<file path="src/rtl/fc_layer_ctrl.sv">
// fc_layer_ctrl: fully-connected layer sequencer driving feature/weight addresses,
// MAC accumulate control and score-buffer writes for N_OUT neurons of N_IN inputs.
module fc_layer_ctrl #(
  parameter int N_IN = 28,
  parameter int N_OUT = 10,
  parameter int MAC_LAT = 2,
  localparam int IN_W = $clog2(N_IN),
  localparam int OUT_W = $clog2(N_OUT),
  localparam int WA_W = $clog2(N_IN * N_OUT)
) (
  input  logic             clk,
  input  logic             reset,
  input  logic             start,
  input  logic             abort,
  input  logic             in_valid,
  output logic [IN_W-1:0]  feat_addr,
  output logic [WA_W-1:0]  wgt_addr,
  output logic             acc_clr,
  output logic             acc_en,
  output logic             out_we,
  output logic [OUT_W-1:0] out_addr,
  output logic             busy,
  output logic             done
);
  typedef enum logic [2:0] {IDLE, CLR, RUN, DRAIN, WR, FIN} state_t;
  localparam logic [MAC_LAT-1:0] SR_TOP = MAC_LAT'(1) << (MAC_LAT - 1);
  state_t state, state_d;
  logic [IN_W-1:0] feat_d;
  logic [WA_W-1:0] wgt_d;
  logic [OUT_W-1:0] neuron, neuron_d, out_addr_d;
  logic [MAC_LAT-1:0] sr, sr_d;
  logic issue, last_feat, last_wgt, last_neuron, pending;
  assign issue = state == RUN && in_valid;
  assign last_feat = feat_addr == IN_W'(N_IN - 1);
  assign last_wgt = wgt_addr == WA_W'(N_IN * N_OUT - 1);
  assign last_neuron = neuron == OUT_W'(N_OUT - 1);
  // the top bit fires this cycle; anything below it is still in flight
  assign pending = |(sr & ~SR_TOP);
  assign acc_en = sr[MAC_LAT-1];
  always_comb begin
    state_d = state;
    feat_d = feat_addr;
    wgt_d = wgt_addr;
    neuron_d = neuron;
    out_addr_d = out_addr;
    sr_d = MAC_LAT'({sr, issue});
    case (state)
      IDLE: if (start) begin
        state_d = CLR;
        neuron_d = '0;
        wgt_d = '0;
      end
      CLR: begin
        feat_d = '0;
        state_d = RUN;
      end
      RUN: if (issue) begin
        state_d = last_feat ? DRAIN : RUN;
        feat_d = last_feat ? feat_addr : feat_addr + IN_W'(1);
        wgt_d = last_wgt ? wgt_addr : wgt_addr + WA_W'(1);
      end
      DRAIN: if (!pending) begin
        state_d = WR;
        out_addr_d = neuron;
      end
      WR: begin
        state_d = last_neuron ? FIN : CLR;
        neuron_d = last_neuron ? neuron : neuron + OUT_W'(1);
      end
      FIN: state_d = IDLE;
      default: state_d = IDLE;
    endcase
    if (abort) begin
      state_d = IDLE;
      sr_d = '0;
      feat_d = '0;
      wgt_d = '0;
      neuron_d = '0;
      out_addr_d = '0;
    end
  end
  always_ff @(posedge clk or negedge reset)
    if (!reset) begin
      state <= IDLE;
      feat_addr <= '0;
      wgt_addr <= '0;
      neuron <= '0;
      out_addr <= '0;
      sr <= '0;
      acc_clr <= 1'b0;
      out_we <= 1'b0;
      busy <= 1'b0;
      done <= 1'b0;
    end else begin
      state <= state_d;
      feat_addr <= feat_d;
      wgt_addr <= wgt_d;
      neuron <= neuron_d;
      out_addr <= out_addr_d;
      sr <= sr_d;
      acc_clr <= state_d == CLR;
      out_we <= state_d == WR;
      busy <= state_d != IDLE;
      done <= state_d == FIN;
    end
endmodule

</file>
<file path="config.mk">
export PLATFORM = ihp-sg13g2
export DESIGN_NAME = fc_layer_ctrl
export DESIGN_NICKNAME = d
export VERILOG_FILES = /design/src/rtl/fc_layer_ctrl.sv
export SDC_FILE = /design/constraint.sdc
export NUM_CORES = 1
export LEC_CHECK = 0
export ABC_AREA = 1
export ABC_CLOCK_PERIOD_IN_PS = 1000
export BUFFER_PORTS_ARGS = -buffer_cell sg13g2_buf_1
export CORE_UTILIZATION = 40
export CTS_CLUSTER_DIAMETER = 100
export DETAILED_ROUTE_END_ITERATION = 10
export GPL_ROUTABILITY_DRIVEN = 0
export GPL_TIMING_DRIVEN = 0
export PLACE_DENSITY_LB_ADDON = 0.1
export RECOVER_POWER = 50
export SLEW_MARGIN = 20
export SYNTH_ARGS = -nofsm -noshare
export SYNTH_HDL_FRONTEND = slang
export SYNTH_SLANG_ARGS = --single-unit
</file>
<file path="constraint.sdc">
create_clock -name clk -period 1 [get_ports clk]
set_input_delay 0.05 -clock clk [delete_from_list [all_inputs] [get_ports clk]]
set_output_delay 0.05 -clock clk [all_outputs]
set_load 0.1 [all_outputs]
</file>
Yosys cells after proc, flatten, opt, wreduce, memory -nomap -nowiden
Cells that the tools add are included.
- add/subtract/negate cells: 3
- equal/unequal tests: 16
- mux-type cells: 24
- reductions and logical operators: 11
- operators with widths (cell ; count):
    9-bit two-way mux ; 4
    4-bit two-way mux ; 6
    9-bit one-hot mux with 2 select lines ; 1
    3-bit two-way mux ; 5
    5-bit two-way mux ; 3
    3-bit inequality test (second input constant) ; 5
    3-bit one-hot mux with 5 select lines ; 1
    3-bit nonzero test ; 4
    5-bit one-hot mux with 2 select lines ; 1
    9-bit by 1-bit adder with 9-bit output (second input constant) ; 1
    3-bit == test (second input constant) ; 3
    9-bit == test (second input constant) ; 1
    4-bit one-hot mux with 2 select lines ; 1
    3-bit by 1-bit == test with 1-bit output (second input constant) ; 2
    3-bit by 2-bit == test with 1-bit output (second input constant) ; 2
    3-bit AND reduction ; 2
    5-bit by 1-bit adder with 5-bit output (second input constant) ; 1
    5-bit == test (second input constant) ; 1
    4-bit by 1-bit adder with 4-bit output (second input constant) ; 1
    4-bit == test (second input constant) ; 1
    4-bit AND reduction ; 1
    3-bit logical NOT ; 1
    2-bit two-way mux ; 1
    2-bit inequality test (second input constant) ; 1
    other kinds (4) ; 4
- register bits after elaboration: 31

Longest topological paths before layout
Gate-level depths: netlist of the first run.
- word-level depth: 6
- depth in mapped cells: 8
- depth with buffers taken out: 8

Worst setup path after synthesis of the first run
Ideal clock, no wire load.
- path type: register to register
- start: reg feat_addr[0]
- end: reg feat_addr[0]
- setup time: 0.130 ns
- data arrival time: 1.212 ns
- setup slack: -0.342 ns
- stages on the path, launching flop included: 7
- period minus slack after synthesis: 1.342 ns
- path through: dfrbpq_1 nand2_1 nor2_1 nand3_1 o21ai_1 nand2_2 o21ai_1
- word-level cells in the longest chain between the ends: 5
- elaborated cells on any way between the ends: 8
- those cells by class: add/sub: 1; eq/ne: 2; mux: 4; reduce/logical: 1
- RTL lines (element ; RTL line ; source):
    from (decl) ; 16 ; output logic [IN_W-1:0] feat_addr,
    from (signal assigned) ; 96 ; feat_addr <= feat_d;
    5-bit by 1-bit adder with 5-bit output ; 59 ; feat_d = last_feat ? feat_addr : feat_addr + IN_W'(1);
    5-bit two-way mux ; 59 ;
    5-bit two-way mux ; 57 ; RUN: if (issue) begin
    5-bit one-hot mux with 2 select lines ; 47 ; case (state)
    5-bit two-way mux ; 73 ; if (abort) begin
Several ways; a longest one is shown, not always the timed one. The select of a mux whose other input is x is not followed.
A chain may end at the register's enable or synchronous reset.

Worst setup path in the final report of the first run
- start: reg state[0]
- end: reg acc_clr
- word-level cells in the longest chain between the ends: 6
- elaborated cells on any way between the ends: 12
- those cells by class: eq/ne: 5; mux: 5; reduce/logical: 2
- RTL lines (element ; RTL line ; source):
    from (decl) ; 27 ; state_t state, state_d;
    from (signal assigned) ; 95 ; state <= state_d;
    3-bit by 2-bit == test with 1-bit output ; 33, 47 ;
    1-bit logical AND ; 33 ; assign issue = state == RUN && in_valid;
    3-bit two-way mux ; 57 ;
    3-bit one-hot mux with 5 select lines (*) ; 47 ;
    3-bit two-way mux (*) ; 73 ;
    named net state_d[2] ; 27 ;
    3-bit by 1-bit == test with 1-bit output (*) ; 101 ; acc_clr <= state_d == CLR;
    to (signal assigned) ; 90 ; acc_clr <= 1'b0;
    to (signal assigned) ; 101 ;
    to (decl) ; 18 ; output logic acc_clr,
The timed path passes the listed nets; every way through them passes the cells marked *.

==> metrics.txt, run 1 <==
Clock Sink Count=31; total nets after synthesis=192; post-route DRC violation count=0; cell at the root of the clock tree=buf_4; number of well taps=0; worst slew margin relative to its limit=0.831; critical path peak fanout=4; Routed Antenna Nets=0; total leakage power=0.198 uW; setup repair after global routing missed its margin=yes; Metal3 wire length=2380 um; per-instance average area after synthesis=14.9 um^2; result of the run=complete, but fails checks; CTS tree=done; data required time at the worst endpoint=1.10 ns; count of final max-slew check failures=0; worst-case reg-to-reg path depth=7; Worst Setup End Kind=flip-flop; Post-Route Setup TNS=-0.189 ns; kind of path behind the tightest hold check=input port to async pin; half-perimeter wire length after placement=3760 um; Filler Cells Inserted=376; Metal2 layer wirelength in the final routing=3190 um; worst path arrival time=1.14 ns; post-route clock period utilization=1.04; launching point of the worst reg2reg path=state[0]; launching element of the worst setup path=state[0]; uppermost layer routed=Metal4; slew of the pin with the lowest slew margin=0.424 ns; number of distinct library cells after synthesis=20; fraction of final layout cells with drive strength greater than 1=0.290; total of max-cap violations=0; post-synthesis instance total=187; overall die width=118 um; gr ovfl total=0; core region area=6590 um^2; number of cells in the finished layout apart from fillers=269; CTS H-Tree Depth=3; clock-pin transition on the worst setup and hold timing paths=0.04 ns; Clock Skew=0.00739 ns; violations in the final reports=setup timing; fin crit period=1.04 ns; count of routing violations after the opening detailed-route iteration=100; worst setup path endpoint=acc_clr; clock latency of the later-clocked register in the worst-skew pair=0.22 ns; pin count of the biggest net entering global routing=9; register-to-register setup slack=-0.04 ns; f_max=965 MHz; number of buffers created by CTS=9; via count of the first global-routing pass=1501; area of the die=14000 um^2; final setup violating endpoints=10; quantity of hold-fixing buffers added after cts=0; final antenna diode count=0; number of max-fanout violations in the final report=0; Avg WL per Cell=21.3 um; layout overhead on the synthesized area=33.7%; number of register bits inferred by synthesis=31; number of nets at the end of the flow=270; port buffer count=27; end of the worst register-to-register path=acc_clr; vias per cell=5.50; placed cell count=220; number of antenna violations at the first check in global routing=0; post-synthesis sequential area ratio=0.546; kind of critical path=flip-flop to flip-flop; Netlist Area Pre-Place=2780 um^2; largest buffer count on any clock path=2; Synthesis Warnings=1; largest vdd supply drop=9950 uV; final worst setup slack=-0.0359 ns; num ports=28; routed length on Metal4=173 um; length of the first detailed-routing pass in iterations=5; Pwr Density=775 nW/um^2; number of vias in the routed layout=1479; GRT Resource Usage Total=0.0600; Setup crit start kind=flip-flop; starting density of the core=0.422; final count of hold timing violations=0; wire length of the first global-routing pass=9240 um; aggregate routed wire length=5740 um; Vert. Die Dim=118 um; number of cell rows=21
cell usage after synthesis:
cell,number,area [um^2]
nand2_1,35,254
dfrbpq_1,31,1520
inv_1,24,131
o21ai_1,20,181
nor2_1,18,131
a21oi_1,16,145
nand3_1,10,90.7
nand2b_1,9,81.6
nor3_1,5,45.4
nor2_2,4,43.5
nor2b_1,4,36.3
nand2_2,2,21.8
nand4_1,2,21.8
a21oi_2,1,14.5
a22oi_1,1,10.8
and2_1,1,9.07
buf_4,1,14.5
inv_2,1,7.26
inv_4,1,10.9
xnor2_1,1,14.5
worst min-delay path by stage:
stage,endpoint,slack [ns],startpoint
2_1_floorplan,sr[1],0.10,abort
3_3_place_gp,sr[0],0.24,in_valid
3_5_place_dp,sr[0],0.24,in_valid
4_1_cts,sr[0],0.01,in_valid
5_1_grt,out_addr[2],0.007,reset
6_report,out_addr[2],0.02,reset
logic make-up (layout without fill, tap and decap cells):
logic type                Yosys count  count (layout)  share of synthesized area
AOI/OAI and AO/OA                  38              38                      0.126
xor gates and xnor gates            1               1                    0.00522
buffers and inverters              27             109                     0.0587
DFF                                31              31                      0.546
and+or+nand+nor                    90              90                      0.264
sequential cells by signal, summed over array words and instances, names as in the netlist:
name and cells:
out_we 1, feat_addr 5, busy 1, done 1, out_addr 4, neuron 4, acc_clr 1, sr 2
wgt_addr 9, state 3
critical path, cell delays in order, from the launching register on:
cell	delay, ns
dfrbpq_2	0.20
buf_8	0.08
nor2_2	0.07
nand3_1	0.18
buf_1	0.11
o21ai_1	0.13
nor2_1	0.07
nor2b_1	0.08
report_power, final:
| group | total (uW) | switching [uW] | internal, uW |
|---|---|---|---|
| combinational | 389 | 257 | 132 |
| sequential | 1790 | 25.6 | 1760 |
| clock | 711 | 323 | 388 |
| total | 2880 | 605 | 2280 |
routing by layer:
layer | vias up | global-route usage
Metal2 | 658 | 0.154
Metal4 | 0 | 0.00169
Metal1 | 786 | -
Metal5 | - | 0
Metal3 | 35 | 0.0922
repair_timing:
| action | CTS | global route |
|---|---|---|
| endpoints found under the hold margin | 0 | 0 |
| gates resized for setup | 16 | 22 |
| setup endpoints to repair | 20 | 20 |
| cloned | 0 | 0 |
| pin swaps | 8 | 15 |
| setup buffers | 21 | 15 |
layout make-up:
class                           count  area, um^2  area share
Sequential cell                    31        1550       0.416
Timing Repair Buffer               67         606       0.163
Clock inverter                      1        5.44     0.00146
Multi-Input combinational cell    129        1220       0.327
Inverter                           26         154      0.0414
Clock buffer                       14         167      0.0449
Buffer                              1        23.6     0.00634
metrics by stage:
| stage | instance area [um^2] | hold WS, ns | total power, uW | utilization | worst slack (ns) |
|---|---|---|---|---|---|
| after floorplan | 2860 | 0.103 | 2030 | - | -0.0896 |
| after global placement | 3050 | 0.239 | 2090 | 0.463 | -0.103 |
| after detailed placement | 3100 | 0.237 | 2100 | 0.470 | -0.241 |
| after CTS | 3510 | 0.0123 | 2860 | 0.533 | -0.00862 |
| after global routing | 3720 | 0.00710 | 3000 | 0.565 | -0.119 |
| final | 3720 | 0.0234 | 2880 | 0.565 | -0.0359 |
cells in the final DEF (no fill, tap or decap), drive strengths merged, types with 2 or more instances in the layout:
cell type  count
buf           82
nand2         37
dfrbpq        31
inv           27
nor2          22
o21ai         20
a21oi         17
nand3         10
nand2b         9
nor3           5
nor2b          4
nand4          2
Note: power is estimated with default switching activity, not from simulation.
==> inputs of run 2 (changes only) <==
CORE_UTILIZATION = 55   (was 40)
==> run 2 against run 1 <==
Compared with the run above:
- the run still ends with setup timing unresolved
- total power is essentially flat
- largest cell class unchanged
- global-route usage grew 0.63 points
- routed wire length decreased by 1.6%
- sequential power about the same
- via count increased by 0.95%
- sequential share of layout area grew 0.70 points
- combinational power up 1%
- clock skew shrank 0.0021 ns
- worst hold slack improved by 0.046 ns
- maximum frequency fell by 7.6%
- highest routed layer unchanged
- largest power group unchanged
- first-iteration DRC count is 42% higher
==> metrics.txt, run 2 (synthesis results as in run 1) <==
Pwr Density=788 nW/um^2; Avg WL per Cell=21.6 um; number of well taps=0; Clock Skew=0.00527 ns; vias per cell=5.72; Worst Setup End Kind=flip-flop; violations in the final reports=setup timing; starting density of the core=0.580; worst slack, placed=-0.311 ns; Clock Sink Count=31; core region area=4800 um^2; final non-filler cell area=3660 um^2; final count of hold timing violations=0; setup repair after global routing missed its margin=yes; placed standard-cell area=3100 um^2; length of the first detailed-routing pass in iterations=4; overall die width=106 um; largest vdd supply drop=5780 uV; registers with the most flip-flops=wgt_addr x9, feat_addr x5; Setup crit start kind=flip-flop; port buffer count=27; half-perimeter wire length after placement=3700 um; largest buffer count on any clock path=2; flip-flop count of the largest register, all copies and words added=9; number of cell rows=18; CTS H-Tree Depth=3; pin count of the biggest net entering global routing=9; result of the run=complete, but fails checks; data required time at the worst endpoint=1.09 ns; count of final max-slew check failures=0; commonest non-fill, non-tap cells in the layout=buf_1, nand2_1, inv_1; cell at the root of the clock tree=buf_4; worst path arrival time=1.21 ns; register ranked first by flip-flop count=wgt_addr; number of antenna violations at the first check in global routing=0; fin crit period=1.12 ns; clock latency of the later-clocked register in the worst-skew pair=0.22 ns; critical path peak fanout=4; post-route DRC violation count=0; total of max-cap violations=0; Post-Route Setup TNS=-1.15 ns; number of nets at the end of the flow=262; f_max=892 MHz; slew of the pin with the lowest slew margin=0.429 ns; via count of the first global-routing pass=1349; gr ovfl total=0; area of the die=11300 um^2; final worst setup slack=-0.122 ns; layout overhead on the synthesized area=31.5%; fraction of final layout cells with drive strength greater than 1=0.287; clock-pin transition on the worst setup and hold timing paths=0.04 ns; kind of critical path=flip-flop to flip-flop; total leakage power=0.0962 uW; final setup violating endpoints=19; Routed Antenna Nets=0; wire length of the first global-routing pass=7980 um; most frequent standard cell in the layout excluding fill and tap cells=buf_1; aggregate routed wire length=5650 um; num ports=28; number of buffers created by CTS=9; kind of path behind the tightest hold check=input port to flip-flop; Vert. Die Dim=106 um; CTS tree=done; final antenna diode count=0; number of max-fanout violations in the final report=0; number of vias in the routed layout=1493; worst slew margin relative to its limit=0.829; count of routing violations after the opening detailed-route iteration=142; Fin Hold WS=0.0689 ns; GRT Resource Usage Total=0.0663; post-route clock period utilization=1.12
## run 2: through the flow
step / power [uW] / utilization / instances
2_1_floorplan: 2030 / - / 187
3_3_place_gp: 2090 / 0.636 / 214
3_5_place_dp: 2100 / 0.646 / 221
4_1_cts: 2830 / 0.726 / 253
5_1_grt: 2980 / 0.762 / 261
6_report: 2880 / 0.762 / 261
## run 2: final timing paths
path	depth (start not counted)	slack, ns	from	endpoint
max in group asynchronous	4	0.29	reset	out_addr[0]
min in group asynchronous	2	0.14	reset	sr[1]
max reg2reg	7	-0.12	state[0]	neuron[2]
max	7	-0.12	state[0]	neuron[2]
min reg2reg	2	0.29	out_addr[0]	out_addr[0]
min	2	0.07	abort	sr[1]
## run 2: where the power goes
| group | switching (uW) | internal, uW |
|---|---|---|
| registers | 29.0 | 1760 |
| logic | 266 | 128 |
| clock network | 311 | 387 |
| total | 606 | 2280 |
## run 2: metal layers
metal / up-vias / part of all wire / wire length, um / global-route usage
Metal5: - / 0 / 0 / 0
Metal4: 0 / 0.051 / 288 / 0
Metal3: 47 / 0.42 / 2360 / 0.106
Metal2: 675 / 0.53 / 2990 / 0.166
Metal1: 771 / - / - / -
## run 2: critical path: stages (launching register included)
cell and delay, ns:
dfrbpq_2 0.19, buf_4 0.08, buf_8 0.08, nor2_2 0.08
nand3_1 0.17, buf_2 0.14, o21ai_1 0.11, nor2b_1 0.15
## run 2: area by class of cell
type                    instances  area (um^2)
clock buffers                  14          167
flip-flops and latches         31         1550
multi-input cells             129         1210
repair buffers                 59          555
fillers                       208         1140
inverters                      26          152
plain buffers                   1         23.6
clock inverters                 1         5.44
## run 2: what timing repair did
action	4_1_cts	5_1_grt
setup buffers	16	9
pin swaps	6	8
resized for setup	19	18
hold endpoints to repair	1	0
hold buffers	1	0
setup endpoints to repair	20	22
==> inputs of run 3 (changes only) <==
CELL_PAD_IN_SITES_DETAIL_PLACEMENT = 1   (was not set)
CELL_PAD_IN_SITES_GLOBAL_PLACEMENT = 2   (was not set)
CORE_UTILIZATION = 35   (was 55)
==> run 3 against run 2 <==
Compared with the run above:
- the run still ends with setup timing unresolved
- largest power group unchanged
- critical endpoint is now wgt_addr[8]
- combinational power grew 3%
- largest cell class unchanged
- sequential power hardly changed
- sequential share of layout area fell by 1.2 points
- critical path depth up 1
- flip-flop and latch count stayed put
- clock-buffer cell count unchanged
==> metrics.txt, run 3 (synthesis results as in run 1) <==
portion of total power attributed to the clock network=0.243; reported net switching power=614 uW; clock-pin transition on the worst setup and hold timing paths=0.04 ns; register ranked first by flip-flop count=wgt_addr; final worst setup slack=-0.0829 ns; Clock Skew=0.00868 ns; clock latency of the later-clocked register in the worst-skew pair=0.23 ns; final count of hold timing violations=0; register cell area after layout=1550 um^2; Int Power=2280 uW; starting density of the core=0.361; flip-flop count of the largest register, all copies and words added=9; launching element of the worst setup path=wgt_addr[1]; Worst Setup End Kind=flip-flop; Power, Total=2890 uW; count of routing violations after the opening detailed-route iteration=62; depth of the worst hold-timing path=3; worst slack, placed=-0.310 ns; Routed Antenna Nets=0; CTS H-Tree Depth=3; data required time at the worst endpoint=1.11 ns; number of cell rows=23; Pwr Density=769 nW/um^2; critical path peak fanout=5; worst path arrival time=1.20 ns; worst-case reg-to-reg path depth=8; largest buffer count on any clock path=2; total leakage power=0.236 uW; startpoint of the lowest-slack hold path=in_valid; overall die width=124 um; number of well taps=0; f_max=923 MHz; Vert. Die Dim=124 um; fraction of final layout cells with drive strength greater than 1=0.282; final antenna diode count=0; count of final max-slew check failures=0; area of the die=15400 um^2; cell at the root of the clock tree=buf_4; CTS tree=done; Clock Sink Count=31; Flop pwr share=0.616; register-to-register setup slack=-0.08 ns; num ports=28; slew of the pin with the lowest slew margin=0.424 ns; number of max-fanout violations in the final report=0; Avg WL per Cell=22.8 um; kind of path behind the tightest hold check=input port to flip-flop; core region area=7720 um^2; Filler Cells Inserted=566; port buffer count=27; GRT Resource Usage Total=0.0575; number of antenna violations at the first check in global routing=0; number of buffers created by CTS=9; fin crit period=1.08 ns; number of vias in the routed layout=1521; Comb pwr share=0.141; most frequent standard cell in the layout excluding fill and tap cells=buf_1; length of the first detailed-routing pass in iterations=5; half-perimeter wire length after placement=4330 um; wire length of the first global-routing pass=9740 um; final setup violating endpoints=8; Worst Hold Path EP=sr[0]; launching point of the worst reg2reg path=wgt_addr[1]; result of the run=complete, but fails checks; total of max-cap violations=0; number of nets at the end of the flow=278; violations in the final reports=setup timing; pin count of the biggest net entering global routing=9; gr ovfl total=0; kind of critical path=flip-flop to flip-flop; end of the worst register-to-register path=wgt_addr[8]; Fin Hold WS=0.0159 ns; worst slew margin relative to its limit=0.831; Setup crit start kind=flip-flop; switching share of power=0.212; area used by multi-input combinational logic=1230 um^2; via count of the first global-routing pass=1596; post-route DRC violation count=0; largest vdd supply drop=7490 uV; quantity of hold-fixing buffers added after cts=0; registers with the most flip-flops=wgt_addr x9, feat_addr x5; aggregate routed wire length=6320 um; post-route clock period utilization=1.08; setup repair after global routing missed its margin=yes; commonest non-fill, non-tap cells in the layout=buf_1, inv_1, nand2_1; vias per cell=5.49; layout overhead on the synthesized area=35.2%
[run 3: repair_timing]
| action | CTS | global route |
|---|---|---|
| gates resized for setup | 17 | 23 |
| endpoints found under the setup margin | 20 | 23 |
| setup buffers | 24 | 18 |
| hold endpoints to repair | 0 | 0 |
| pin swaps | 14 | 17 |
[run 3: how the worst max path moves through the flow]
| stage | slack [ns] | endpoint |
|---|---|---|
| 6_report | -0.08 | wgt_addr[8] |
| 5_1_grt | -0.20 | wgt_addr[8] |
| 4_1_cts | -0.03 | acc_clr |
| 3_5_place_dp | -0.31 | wgt_addr[5] |
| 3_3_place_gp | -0.14 | wgt_addr[5] |
| 2_1_floorplan | -0.09 | feat_addr[0] |
[run 3: power by group through the flow]
stage / registers (uW) / logic (uW) / clock network [uW]
2_1_floorplan: 1910 / 114 / 0
3_3_place_gp: 1810 / 287 / 0
3_5_place_dp: 1810 / 303 / 0
4_1_cts: 1780 / 345 / 738
5_1_grt: 1790 / 436 / 799
6_report: 1780 / 407 / 702
[run 3: layout make-up]
class | instances | share of cell area
Inverter | 26 | 0.0410
Clock inverter | 1 | 0.00145
Clock buffer | 14 | 0.0444
Timing Repair Buffer | 75 | 0.169
Buffer | 1 | 0.00627
Multi-Input combinational cell | 129 | 0.326
Sequential cell | 31 | 0.412
[run 3: per-stage QoR]
stage                     area (um^2)  setup TNS, ns  instances   util
after floorplan                  2860          -1.06        187      -
after CTS                        3530        -0.0598        260  0.458
after global routing             3760          -1.90        277  0.487
after detailed placement         3100          -3.01        221  0.402
after global placement           3050          -3.16        214  0.395
final                            3760         -0.318        277  0.487
[run 3: worst max-delay path, stage by stage (launching register included)]
cell and delay, ns:
dfrbpq_2 0.19, nand3_1 0.14, buf_1 0.11, nor2_2 0.11
buf_1 0.10, nand4_1 0.11, nand2_1 0.08, nand3_1 0.08
nand2_1 0.04
[run 3: routing by layer]
| metal | routed length (um) | up-vias | track usage |
|---|---|---|---|
| Metal1 | - | 810 | - |
| Metal3 | 2650 | 17 | 0.0885 |
| Metal5 | 0 | - | 0 |
| Metal4 | 84 | 0 | 0 |
| Metal2 | 3590 | 694 | 0.149 |
